`src/rtl/irq_pending_latch.sv`:
```
// Request front end for the 4-input priority encoder: synchronises raw request
// lines, latches them as sticky pending bits until serviced, and counts re-requests.
module irq_pending_latch #(
  parameter int N           = 4,
  parameter int SYNC_STAGES = 2,
  parameter int OVF_W       = 4,
  parameter int ID_W        = (N > 1) ? $clog2(N) : 1
) (
  input  logic               clk,
  input  logic               rst_n,
  input  logic [N-1:0]       req_raw,
  input  logic [N-1:0]       edge_mode,
  input  logic [N-1:0]       mask,
  input  logic               svc_valid,
  input  logic [ID_W-1:0]    svc_id,
  output logic [N-1:0]       pending,
  output logic               pend_any,
  output logic [N-1:0]       ovf_flag,
  output logic [N*OVF_W-1:0] ovf_cnt
);

  logic [N-1:0]     sync_q [SYNC_STAGES];
  logic [N-1:0]     sync_d;
  logic [N-1:0]     pend_reg;
  logic [OVF_W-1:0] cnt_q [N];

  logic [N-1:0] s;
  logic [N-1:0] rise;
  logic [N-1:0] set;
  logic [N-1:0] clr;
  logic [N-1:0] ovf_ev;

  always_ff @(posedge clk or negedge rst_n) begin
    if (!rst_n) begin
      for (int k = 0; k < SYNC_STAGES; k++) begin
        sync_q[k] <= '0;
      end
      sync_d <= '0;
    end else begin
      sync_q[0] <= req_raw;
      for (int k = 1; k < SYNC_STAGES; k++) begin
        sync_q[k] <= sync_q[k-1];
      end
      sync_d <= s;
    end
  end

  assign s      = sync_q[SYNC_STAGES-1];
  assign rise   = s & ~sync_d;
  assign set    = (edge_mode & rise) | (~edge_mode & s);
  assign ovf_ev = edge_mode & rise & pend_reg & ~clr;

  // Out-of-range ids match no line, so they clear nothing.
  always_comb begin
    clr = '0;
    for (int i = 0; i < N; i++) begin
      clr[i] = svc_valid && (int'(svc_id) == i);
    end
  end

  // Set has priority over clear so a request arriving during service survives.
  always_ff @(posedge clk or negedge rst_n) begin
    if (!rst_n) begin
      pend_reg <= '0;
    end else begin
      pend_reg <= set | (pend_reg & ~clr);
    end
  end

  always_ff @(posedge clk or negedge rst_n) begin
    if (!rst_n) begin
      ovf_flag <= '0;
      for (int i = 0; i < N; i++) begin
        cnt_q[i] <= '0;
      end
    end else begin
      for (int i = 0; i < N; i++) begin
        if (clr[i]) begin
          ovf_flag[i] <= 1'b0;
          cnt_q[i]    <= '0;
        end else if (ovf_ev[i]) begin
          ovf_flag[i] <= 1'b1;
          if (cnt_q[i] != {OVF_W{1'b1}}) begin
            cnt_q[i] <= cnt_q[i] + 1'b1;
          end
        end
      end
    end
  end

  for (genvar g = 0; g < N; g++) begin : g_cnt_pack
    assign ovf_cnt[g*OVF_W +: OVF_W] = cnt_q[g];
  end

  // Mask hides lines from the encoder only; the latch and counters keep running.
  assign pending  = pend_reg & ~mask;
  assign pend_any = |pending;

endmodule

```
`config.mk`:
```
export PLATFORM = asap7
export DESIGN_NAME = irq_pending_latch
export DESIGN_NICKNAME = d
export VERILOG_FILES = /design/src/rtl/irq_pending_latch.sv
export SDC_FILE = /design/constraint.sdc
export NUM_CORES = 1
export LEC_CHECK = 0
export ABC_AREA = 0
export BUFFER_PORTS_ARGS = -buffer_cell BUFx2_ASAP7_75t_R
export CAP_MARGIN = 0
export CORE_MARGIN = 1
export CORE_UTILIZATION = 58
export CORNER = BC
export CTS_CLUSTER_SIZE = 40
export DETAILED_ROUTE_END_ITERATION = 10
export PLACE_DENSITY = 0.87
export SLEW_MARGIN = 15
export SYNTH_ARGS = -nofsm -noshare
export SYNTH_HDL_FRONTEND = slang
export SYNTH_SLANG_ARGS = --single-unit
```
`constraint.sdc`:
```
# times in ps, capacitances in fF
create_clock -name clk -period 280 [get_ports clk]
set_input_delay 0 -clock clk [delete_from_list [all_inputs] [get_ports clk]]
set_output_delay 0 -clock clk [all_outputs]
set_load 2 [all_outputs]
```
# Word-level counts from Yosys, hierarchy flattened
# Cells that the tools add are included.
classes:
  n_addsub: 4
  eq_ne: 7
  n_mux: 20
  bitwise_logic: 13
  n_reduce_logical: 18
ops:
  columns: ["op", "n"]
  rows:
  - ["$mux W4", 12]
  - ["$and A4 B4 Y4", 7]
  - ["$add A4 B1 Y4 const B", 4]
  - ["$ne A4 B4 Y1 const B", 4]
  - ["$not A4 Y4", 4]
  - ["$reduce_bool A2 Y1", 8]
  - ["$mux W1", 8]
  - ["$or A4 B4 Y4", 2]
  - ["$reduce_and A2 Y1", 4]
  - ["$eq A2 B2 Y1 const B", 2]
  - ["$logic_and A1 B1 Y1", 4]
  - ["$reduce_or A4 Y1", 1]
  - ["$eq A2 B1 Y1 const B", 1]
  - ["$logic_not A2 Y1", 1]
totals:
  register_bits: 36
  inputBits: 17
  out_inout_bits: 25
  word_cells: 74

# Logic depth before layout (Yosys ltp)
# Gate-level depths: netlist (run 1).
depth:
  ltp_word: 7
  mapped_depth: 5

# Worst setup path after synthesis (run 1)
# OpenSTA, ideal clock, no wires.
synth_path:
  path_kind: "reg2reg"
  startpoint: "reg cnt_q, in the netlist ovf_cnt[12]"
  endpoint: "reg cnt_q, in the netlist ovf_cnt[14]"
  setup_time_ps: 5.9
  arrival_ps: 145.2
  required_time_ps: 274.1
  path_slack_ps: 128.9
  path_stages_with_launch: 5
  n_path_buf: 0
  cell_sequence: "DFFASRHQNx1 -> OR2x2 -> OR5x1 -> OR2x2 -> OA211x2"
synth_between:
  elab_chain_cells: 4
synth_rtl:
  columns: ["item", "line", "rtl"]
  rows:
  - ["start: declaration", "25", "logic [OVF_W-1:0] cnt_q [N];"]
  - ["start signal: indexed assignment", "84", "cnt_q[i] <= cnt_q[i] + 1'b1;"]
  - ["$add A4 B1 Y4", "84", null]
  - ["$mux W4", "83", "if (cnt_q[i] != {OVF_W{1'b1}}) begin"]
  - ["$mux W4", "81", "end else if (ovf_ev[i]) begin"]
  - ["$mux W4", "78", "if (clr[i]) begin"]
# Several ways; a longest one is shown, not always the timed one. The select of a mux whose other input is x is not followed.
# A chain may end at the register's enable or synchronous reset.

# Final worst setup path (run 1)
layout_path:
  startpoint: "reg pend_reg[1]"
  endpoint: "reg cnt_q, in the netlist ovf_cnt[7]"
layout_between:
  elab_chain_cells: 4
layout_rtl:
  columns: ["item", "line", "rtl"]
  rows:
  - ["start: declaration", "24", "logic [N-1:0] pend_reg;"]
  - ["start signal: assignment", "66", "pend_reg <= set | (pend_reg & ~clr);"]
  - ["$and A4 B4 Y4 (2 in a row)", "51", "assign ovf_ev = edge_mode & rise & pend_reg & ~clr;"]
  - ["$reduce_bool A2 Y1 (no source line)", null, null]
  - ["$reduce_and A2 Y1 (no source line)", null, null]
# Every way passes these cells.

==> out/summary.md, run 1 <==
## Status
* **outcome** finished, final reports clean

## Placement
* **hpwl dp** 326 um
* **Place WS** 125 ps
* **placer's final routability congestion estimate** 0.496
* **count of buffers from port buffering** 41

## Worst hold path
* **Hold Path Class** input port to asynchronous set/reset pin

## STA
* **setup repair after global routing missed its margin** no
* **summed negative setup slack over all endpoints** 0 ps
* **share of the clock period used by the worst path after layout** 56.6%
* **maximum achievable frequency** 6310 MHz
* **setup slack of the critical path after layout** 121 ps
* **remaining max-slew budget at the tightest pin** 63.9%
* **worst setup skew after layout** 3.50 ps
* **final hold violation count** 0
* **Setup-failing EPs final** 0
* **post-layout min period** 159 ps
* **final slew viol count** 0
* **Least-Margin Pin Slew** 116 ps

## CTS
* **Root Buffer Master** BUFx2
* **buffer levels on the longest clock path** 2
* **clock network latency to the later pin of the worst-skew pair** 38 ps
* **buffer count from post-CTS setup fixing** 0
* **clock transition at the registers of the reported paths** 23 ps
* **post-cts resize count** 0
* **number of H-tree levels** 2
* **TritonCTS Sinks** 36
* **hold-fix buffers at CTS** 34
* **TritonCTS clock tree** built
* **TritonCTS Buffers** 5

## Pwr
* **switch share** 33.4%
* **Cell Pwr Density** 13200 nW/um2
* **sequential fraction of design power** 47.9%
* **P_int** 286 uW
* **proportion of power drawn by combinational gates** 24.9%
* **Total Power Consumption** 429 uW
* **total net switching power** 143 uW
* **Worst VDD drop** 4.58 mV
* **part of the total power dissipated in the clock network** 27.2%
* **Lkg Pwr** 13.6 nW

## Route
* **Final ANT Viol Nets** 0
* **via count** 1851
* **routed length per placed instance** 1.49 um
* **average via count per standard cell** 5.78
* **DR iter-0 viols** 51
* **drc violations** 0
* **Pre-Repair DR Iteration Count** 4
* **wire length reported by the detailed router** 477 um

## Yosys
* **Synth Instances** 161
* **share of synthesized flip-flops with an asynchronous set or reset** 100%
* **top cell types by occurrence after synthesis** INVx1 (40), DFFASRHQNx1 (36), NOR2x1 (13)
* **sequential fraction of the synthesis area** 57.3%
* **Cell Area, Synth** 23.8 um2
* **Area contributors post-synth** DFFASRHQNx1 (57%), INVx1 (7.3%), AOI21x1 (5.9%)
* **#FFs+latches synth** 36
* **cell taking the most area after synthesis** DFFASRHQNx1
* **share of the synthesized area in the top cell type** 57.3%
* **commonest register cell after synthesis** DFFASRHQNx1
* **average instance area after synthesis** 0.148 um2
* **most frequent cell after synthesis** INVx1
* **Yosys warning total** 1
* **number of distinct library cells after synthesis** 20

## Final layout
* **Filler Cells Inserted** 177
* **net total in the final layout** 291
* **max FFs per register** 16
* **ANT cells** 0
* **multi-input gate area in the final layout** 7.81 um2
* **core utilization of the finished layout** 81.9%
* **ratio of cells with drive above 1 in the final layout** 34.7%
* **area taken by flip-flops and latches** 13.6 um2
* **synthesis-to-layout area growth** 36.1%

## Floorplanning
* **number of placement rows** 23
* **number of ports placed on the die boundary** 42
* **Core Region** 39.6 um2
* **die area** 70.7 um2
* **die outline width** 8.41 um
* **initial standard-cell utilization of the core** 60.2%
* **DIE HEIGHT** 8.41 um

## Global route
* **via count of the first global-routing pass** 1742
* **pin count of the biggest net entering global routing** 37
* **total global routing track utilization** 8.85%
* **sum of overflow across all layers after global routing** 0
* **first-pass GRT wire length** 766 um

## Setup path
* **startpoint class of the critical path** flop
* **Crit. End Element** flop
* **data arrival at the endpoint of the critical path** 183 ps
* **worst endpoint required time** 304 ps
* **Crit Path Max Fanout** 7
* **CP Class** flop to flop

## Flow run
* **number of max-cap violations** 0

[layer usage]
metal  wire [um]  GRT usage, %  vias to the layer above
M7             0             0                        -
M5            29          3.78                        0
M2           141          15.8                      979
M1             -             -                      704
M4            56          4.80                       37
M6             0             0                        0
M3           251          19.0                      131
[power groups by stage]
stage	registers, mW	logic (mW)	clock network, mW
6_report	0.205	0.107	0.117
5_1_grt	0.207	0.112	0.121
4_1_cts	0.205	0.106	0.117
3_5_place_dp	0.210	0.0957	0
3_3_place_gp	0.209	0.0945	0
2_1_floorplan	0.206	0.0622	0
[critical path: stages, from the launching register on]
cell and delay, ps:
DFFASRHQNx1 54, OR4x1 47, OR4x1 33, AOI21x1 10
[path summary, 6_finish.rpt]
path | slack (ps) | depth (start not counted) | startpoint | end
hold reg to reg | 30 | 1 | sync_q[6]$_DFF_PN0_ | s[2]$_DFF_PN0_
max in group asynchronous | 252 | 3 | rst_n | pend_reg[0]$_DFF_PN0_
min in group clk | 2 | 5 | edge_mode[3] | ovf_flag[3]$_DFFE_PN0P_
setup reg to reg | 121 | 3 | pend_reg[1]$_DFF_PN0_ | ovf_cnt[7]$_DFFE_PN0P_
hold / removal | 1 | 3 | rst_n | ovf_cnt[11]$_DFFE_PN0P_
setup / recovery | 121 | 3 | pend_reg[1]$_DFF_PN0_ | ovf_cnt[7]$_DFFE_PN0P_
[final cells by class]
cell class                 count  area share [%]
sequential                    36            42.1
timing repair buffer          75            16.9
multi-input combinational     78            24.1
clock buffer                   7            2.20
tie                           36            4.86
tap                           46            4.14
inverter                      42            5.76
[placed cells by master, fill, tap and decap left out]
cell type and instances:
DFFASRHQNx1 36, TIEHIx1 36, NAND2x1 1, INVx2 2
OR2x2 4, BUFx8 2, OR4x2 2, OAI21x1 6
AO21x1 8, BUFx2 80, NOR2x1 13, OR5x1 1
AOI211x1 1, AOI21x1 12, AND3x1 6, OA211x2 5
OR4x1 10, OR3x1 9, INVx1 40
[cells by family (layout without fill, tap and decap cells)]
| group | after synthesis | count (layout) | synth area share, % |
|---|---|---|---|
| AND/OR/NAND/NOR | 46 | 46 | 17.9 |
| flip-flops | 36 | 36 | 57.3 |
| buffers and inverters | 46 | 124 | 9.73 |
| other | 1 | 36 | 0.184 |
| AO/OA/AOI/OAI | 32 | 32 | 14.9 |
[metrics by stage]
stage | area (um2) | std cells | hold slack, ps
2_1_floorplan | 25.4 | 196 | -16.9
3_3_place_gp | 29.2 | 279 | 1.04
3_5_place_dp | 29.2 | 279 | 1.11
4_1_cts | 32.4 | 320 | 0.954
5_1_grt | 32.4 | 320 | 2.09
6_report | 32.4 | 320 | 1.30
Note: power is estimated with default switching activity, not from simulation.
==> run 2: changes to the inputs <==
ABC_AREA = 1   (was 0)
CORE_UTILIZATION = 56   (was 58)
PLACE_DENSITY = 0.84   (was 0.87)
clock period = 160 ps   (was 280 ps; I/O delays follow)
==> out/summary.md, run 2 <==
## CTS
* **TritonCTS Sinks** 36, unchanged
* **clock network latency to the later pin of the worst-skew pair** 38 ps, about the same
* **buffer levels on the longest clock path** 2, unchanged
* **number of H-tree levels** 2, unchanged
* **TritonCTS clock tree** built
* **TritonCTS Buffers** 5, unchanged
* **clock transition at the registers of the reported paths** 23 ps, about the same
* **post-cts resize count** 0, unchanged
* **Root Buffer Master** BUFx2

## Floorplanning
* **number of ports placed on the die boundary** 42, unchanged
* **initial standard-cell utilization of the core** 59.1%, -1.1 points
* **DIE HEIGHT** 9.04 um, +7.5%
* **Core Region** 47.0 um2, +19%
* **die area** 81.8 um2, +16%
* **die outline width** 9.04 um, +7.5%
* **number of placement rows** 25, +8.7%

## STA
* **maximum achievable frequency** 6550 MHz
* **share of the clock period used by the worst path after layout** 95.4%
* **summed negative setup slack over all endpoints** 0 ps, unchanged
* **worst setup skew after layout** 2.67 ps, -0.829 ps
* **remaining max-slew budget at the tightest pin** 63.4%, -0.53 points
* **final hold violation count** 0, unchanged
* **setup repair after global routing missed its margin** no
* **Setup-failing EPs final** 0, unchanged
* **Worst Hold Slack** 1.38 ps, +0.0824 ps
* **Least-Margin Pin Slew** 117 ps, +1.71 ps
* **final slew viol count** 0, unchanged
* **post-layout min period** 153 ps

## Final layout
* **most common cell after layout, fill and taps aside** BUFx2
* **net total in the final layout** 319, +9.6%
* **ratio of cells with drive above 1 in the final layout** 46.4%, +12 points
* **synthesis-to-layout area growth** 34.8%
* **Filler Cells Inserted** 235, +33%
* **highest-count cells in the layout ignoring fill and taps** BUFx2 (81), DFFASRHQNx1 (36), TIEHIx1 (36), INVx1 (32), NOR2x1 (17)
* **multi-input gate area in the final layout** 12.0 um2, +53%
* **area taken by flip-flops and latches** 13.6 um2, unchanged
* **max FFs per register** 16, unchanged
* **ANT cells** 0, unchanged
* **core utilization of the finished layout** 79.6%, -2.3 points

## Setup path
* **Slowest cell on crit path** DFFASRHQNx1
* **end of the worst register-to-register path** ovf_cnt[2]$_DFFE_PN0P_
* **Crit Path Max Fanout** 3, -4
* **depth of the worst register-to-register path** 6, +3
* **cell chain of the critical path** NOR2x1, OR4x1, BUFx2
* **startpoint class of the critical path** flop
* **CP top delay family** flip-flops
* **Crit. End Element** output pin
* **CP Class** flop to output pin
* **startpoint of the worst-slack reg-to-reg timing path** pend_reg[0]$_DFF_PN0_
* **data arrival at the endpoint of the critical path** 153 ps, -30 ps
* **worst setup slack for register-to-register paths** 19 ps, -102 ps
* **stage delay of the slowest cell on the critical path** 55 ps, about the same
* **worst endpoint required time** 160 ps, -144 ps
* **critical path buffer and inverter count** 1, +1

## Yosys
* **Cell Area, Synth** 27.8 um2, +17%
* **share of synthesized flip-flops with an asynchronous set or reset** 100%, unchanged
* **#FFs+latches synth** 36, unchanged
* **sequential fraction of the synthesis area** 49.1%, -8.1 points
* **Yosys warning total** 1, unchanged
* **cell taking the most area after synthesis** DFFASRHQNx1
* **commonest register cell after synthesis** DFFASRHQNx1
* **Synth Instances** 179, +11%
* **average instance area after synthesis** 0.155 um2, +4.9%
* **number of distinct library cells after synthesis** 21, +5.0%
* **top cell types by occurrence after synthesis** DFFASRHQNx1 (36), INVx1 (32), NOR2x1 (17)
* **share of the synthesized area in the top cell type** 49.1%, -8.1 points
* **most frequent cell after synthesis** DFFASRHQNx1
* **Area contributors post-synth** DFFASRHQNx1 (49%), NOR2x2 (7.9%), NOR2x1 (5.4%)

## Pwr
* **P_int** 531 uW, +86%
* **sequential fraction of design power** 44.0%, -3.9 points
* **Cell Pwr Density** 22300 nW/um2, +68%
* **proportion of power drawn by combinational gates** 32.1%, +7.2 points
* **switch share** 36.2%, +2.8 points
* **part of the total power dissipated in the clock network** 23.8%, -3.4 points
* **total net switching power** 302 uW, +110%
* **Lkg Pwr** 17.8 nW, +31%
* **Worst VDD drop** 5.11 mV, +12%

## Global route
* **total global routing track utilization** 7.73%, -1.1 points
* **first-pass GRT wire length** 775 um, +1.2%
* **sum of overflow across all layers after global routing** 0, unchanged
* **via count of the first global-routing pass** 1859, +6.7%
* **pin count of the biggest net entering global routing** 37, unchanged

## Route
* **average via count per standard cell** 5.32, -8.0%
* **Final ANT Viol Nets** 0, unchanged
* **via count** 1873, +1.2%
* **WL M3** 246 um, -2.0%
* **M4 Wirelength** 48 um, -14%
* **wire length reported by the detailed router** 471 um, -1.3%
* **wl on M2** 153 um, +8.5%
* **routed length per placed instance** 1.34 um, -10%
* **drc violations** 0, unchanged
* **DR iter-0 viols** 37, -27%
* **Pre-Repair DR Iteration Count** 2, -2

## Placement
* **hpwl dp** 344 um, +5.5%
* **count of buffers from port buffering** 41, unchanged
* **placer's final routability congestion estimate** 0.538, +8.5%

## Status
* **outcome** finished, final reports clean

## Worst hold path
* **Hold Path Class** input port to asynchronous set/reset pin

## Flow run
* **number of max-cap violations** 0, unchanged

-- run 2: cell count changes after synthesis, sizes merged, moves of 8 or more --
cell   previous run  this run
AOI21            12         4
OA21              0         8
OR3               9         0
NOR2             13        32
OR4              12         1
NAND2             1        12
-- run 2: layout make-up --
class	instances	share of cell area (%)
sequential	36	36.5
multi-input combinational	100	32.0
timing repair buffer	81	16.0
inverter	42	5.65
tie	36	4.21
tap	50	3.90
clock buffer	7	1.79
-- run 2: how the worst max path moves through the flow --
stage | from | end | depth (start not counted) | slack [ps]
2_1_floorplan | ovf_cnt[8]$_DFFE_PN0P_ | ovf_cnt[10]$_DFFE_PN0P_ | 4 | 32
3_3_place_gp | pend_reg[3]$_DFF_PN0_ | ovf_cnt[12]$_DFFE_PN0P_ | 4 | 28
3_5_place_dp | pend_reg[3]$_DFF_PN0_ | ovf_cnt[12]$_DFFE_PN0P_ | 4 | 27
4_1_cts | pend_reg[3]$_DFF_PN0_ | pend_any | 3 | 3
5_1_grt | pend_reg[1]$_DFF_PN0_ | pend_any | 3 | 2
6_report | pend_reg[1]$_DFF_PN0_ | pend_any | 3 | 7
-- run 2: cell families after synthesis --
logic type / count (synthesis) / share of synthesized area [%]
other: 1 / 0.157
and+or+nand+nor: 67 / 30.3
buffers and inverters: 42 / 7.61
AOI/OAI and AO/OA: 33 / 12.8
DFF: 36 / 49.1
-- run 2: repair_timing --
item / CTS / global route
hold buffers: 34 / 0
endpoints found under the hold margin: 53 / 0
endpoints found under the setup margin: 0 / 1
setup buffers: 0 / 5
-- run 2: worst min-delay path: cells and delay by family --
kind | cells | cell delay (ps)
buffers and inverters | 3 | 69
-- run 2: layer usage --
layer | track usage [%] | vias up | part of all wire, %
M2 | 14.4 | 998 | 32
M7 | 0 | - | 0
M4 | 3.18 | 28 | 10
M5 | 3.38 | 0 | 4.9
M1 | - | 753 | -
M3 | 16.8 | 94 | 52
M6 | 0 | 0 | 0
-- run 2: power by group through the flow --
| stage | logic (mW) | clock network, mW | registers, mW |
|---|---|---|---|
| CTS | 0.260 | 0.202 | 0.370 |
| finish | 0.268 | 0.199 | 0.367 |
| global placement | 0.239 | 0 | 0.377 |
| detailed placement | 0.241 | 0 | 0.378 |
| global route | 0.280 | 0.209 | 0.370 |
| floorplan | 0.168 | 0 | 0.375 |
-- run 2: metrics by stage --
| step | power (mW) | cell area (um2) | cells | setup slack [ps] |
|---|---|---|---|---|
| CTS | 0.831 | 37.0 | 347 | 2.65 |
| finish | 0.833 | 37.4 | 352 | 7.40 |
| global route | 0.859 | 37.4 | 352 | 1.77 |
| floorplan | 0.543 | 29.3 | 214 | 32.3 |
| global placement | 0.615 | 33.8 | 306 | 27.7 |
| detailed placement | 0.619 | 33.8 | 306 | 26.9 |
==> run 3: changes to the inputs <==
ABC_AREA = unset   (was 1)
CORE_UTILIZATION = 54   (was 56)
MAX_ROUTING_LAYER = M5   (was unset)
PLACE_DENSITY = 0.82   (was 0.84)
==> out/summary.md, run 3 (synthesis gave the netlist of run 1 again) <==
## Setup path
* **stage delay of the slowest cell on the critical path** 52 ps, -3 ps
* **Crit. End Element** flop
* **CP Class** flop to flop
* **CP top delay family** simple AND/OR/NAND/NOR gates
* **startpoint class of the critical path** flop
* **worst endpoint required time** 195 ps, +35 ps
* **critical path buffer and inverter count** 0, -1
* **Slowest cell on crit path** DFFASRHQNx1
* **worst setup slack for register-to-register paths** 3 ps, -16 ps
* **Crit Path Max Fanout** 7, +4
* **data arrival at the endpoint of the critical path** 193 ps, +40 ps
* **cell chain of the critical path** OR4x2, OR4x1, OA211x2

## Final layout
* **max FFs per register** 16, unchanged
* **core utilization of the finished layout** 78.1%, -1.5 points
* **final design instance area without fill** 33.4 um2, -11%
* **highest-count cells in the layout ignoring fill and taps** BUFx2 (84), INVx1 (40), DFFASRHQNx1 (36), TIEHIx1 (36), NOR2x1 (13)
* **ANT cells** 0, unchanged
* **net total in the final layout** 301, -5.6%
* **most common cell after layout, fill and taps aside** BUFx2
* **synthesis-to-layout area growth** 40.0%
* **ratio of cells with drive above 1 in the final layout** 37.5%, -8.8 points
* **Filler Cells Inserted** 196, -17%

## Global route
* **first-pass GRT wire length** 775 um, unchanged
* **total global routing track utilization** 10.5%, +2.8 points
* **pin count of the biggest net entering global routing** 37, unchanged
* **sum of overflow across all layers after global routing** 0, unchanged
* **via count of the first global-routing pass** 1767, -4.9%

## Status
* **outcome** finished, final reports clean

## Pwr
* **Lkg Pwr** 14.4 nW, -19%
* **Worst VDD drop** 5.32 mV, +3.9%
* **Total Power Consumption** 772 uW, -7.3%
* **Cell Pwr Density** 23100 nW/um2, +4.0%

## Floorplanning
* **die area** 74.7 um2, -8.7%
* **number of ports placed on the die boundary** 42, unchanged
* **DIE HEIGHT** 8.64 um, -4.4%
* **initial standard-cell utilization of the core** 55.8%, -3.3 points
* **number of placement rows** 24, -4.0%
* **Core Region** 42.7 um2, -9.2%
* **die outline width** 8.64 um, -4.4%

## STA
* **post-layout min period** 157 ps, +4.78 ps
* **remaining max-slew budget at the tightest pin** 63.0%, -0.34 points
* **final hold violation count** 0, unchanged
* **Setup-failing EPs final** 0, unchanged
* **summed negative setup slack over all endpoints** 0 ps, unchanged
* **worst setup skew after layout** 3.81 ps, +1.14 ps
* **maximum achievable frequency** 6350 MHz, -3.0%
* **Least-Margin Pin Slew** 118 ps, +1.08 ps
* **Worst Hold Slack** 1.20 ps, -0.181 ps
* **setup repair after global routing missed its margin** no
* **share of the clock period used by the worst path after layout** 98.4%, +3.0 points
* **final slew viol count** 0, unchanged

## Placement
* **hpwl dp** 306 um, -11%
* **count of buffers from port buffering** 41, unchanged
* **placer's final routability congestion estimate** 0.550, +2.2%
* **total placed instance area** 29.7 um2, -12%

## CTS
* **TritonCTS clock tree** built
* **clock network latency to the later pin of the worst-skew pair** 39 ps, +2 ps
* **Root Buffer Master** BUFx2
* **clock transition at the registers of the reported paths** 27 ps, +4 ps
* **TritonCTS Sinks** 36, unchanged
* **TritonCTS Buffers** 5, unchanged
* **number of H-tree levels** 2, unchanged
* **buffer levels on the longest clock path** 2, unchanged

## Flow run
* **number of max-cap violations** 0, unchanged

## Route
* **via count** 1885, +0.64%
* **average via count per standard cell** 5.66, +6.4%
* **DR iter-0 viols** 25, -32%
* **drc violations** 0, unchanged
* **Pre-Repair DR Iteration Count** 2, unchanged
* **wire length reported by the detailed router** 470 um, -0.21%
* **Final ANT Viol Nets** 0, unchanged
* **routed length per placed instance** 1.41 um, +5.5%

## Worst hold path
* **Hold Path Class** input port to flop

## run 3: path summary, 6_finish.rpt
path                                            to                 from  cells after the start
min in group asynchronous      sync_q[6]$_DFF_PN0_                rst_n                      4
max in group asynchronous  ovf_cnt[13]$_DFFE_PN0P_                rst_n                      4
max reg2reg                 ovf_cnt[5]$_DFFE_PN0P_       s[1]$_DFF_PN0_                      3
min                        ovf_flag[3]$_DFFE_PN0P_         edge_mode[3]                      5
max                         ovf_cnt[5]$_DFFE_PN0P_       s[1]$_DFF_PN0_                      3
min reg2reg                         s[2]$_DFF_PN0_  sync_q[6]$_DFF_PN0_                      1
## run 3: tightest hold or removal path: stages
cell and delay, ps:
BUFx2 11, BUFx2 13, INVx1 6, OR4x1 16
AOI21x1 8
## run 3: report_power, final
part	switching (mW)	total [mW]	internal, mW
combinational	0.102	0.202	0.101
clock	0.122	0.214	0.0921
sequential	0.0458	0.356	0.310
## run 3: timing repair
item / in CTS / in global routing
setup buffers: 0 / 1
endpoints found under the setup margin: 0 / 2
resized for setup: 0 / 1
hold endpoints to repair: 53 / 4
hold buffers: 37 / 1
## run 3: cell type report
class                   count  area, um2  share of cell area, %
repair buffers             85       6.28                   18.8
well taps                  48       1.40                   4.20
inverters                  42       1.87                   5.59
clock inverters             2      0.160                  0.481
tie cells                  36       1.57                   4.72
multi-input cells          78       7.83                   23.5
clock buffers               6      0.598                   1.79
flip-flops and latches     36       13.6                   40.9
## run 3: metal layers
| layer | vias to the layer above | track usage [%] | wire length, um |
|---|---|---|---|
| M1 | 725 | - | - |
| M2 | 1036 | 15.6 | 163 |
| M3 | 96 | 17.2 | 248 |
| M4 | 28 | 3.32 | 38 |
| M5 | 0 | 3.14 | 19 |
| M6 | 0 | - | 0 |
| M7 | - | - | 0 |
## run 3: metrics by stage
step / setup WS (ps) / std cells
after floorplan: 8.89 / 196
after global placement: 11.0 / 286
after detailed placement: 8.53 / 286
after CTS: 3.90 / 331
after global routing: 1.28 / 333
final: 2.62 / 333
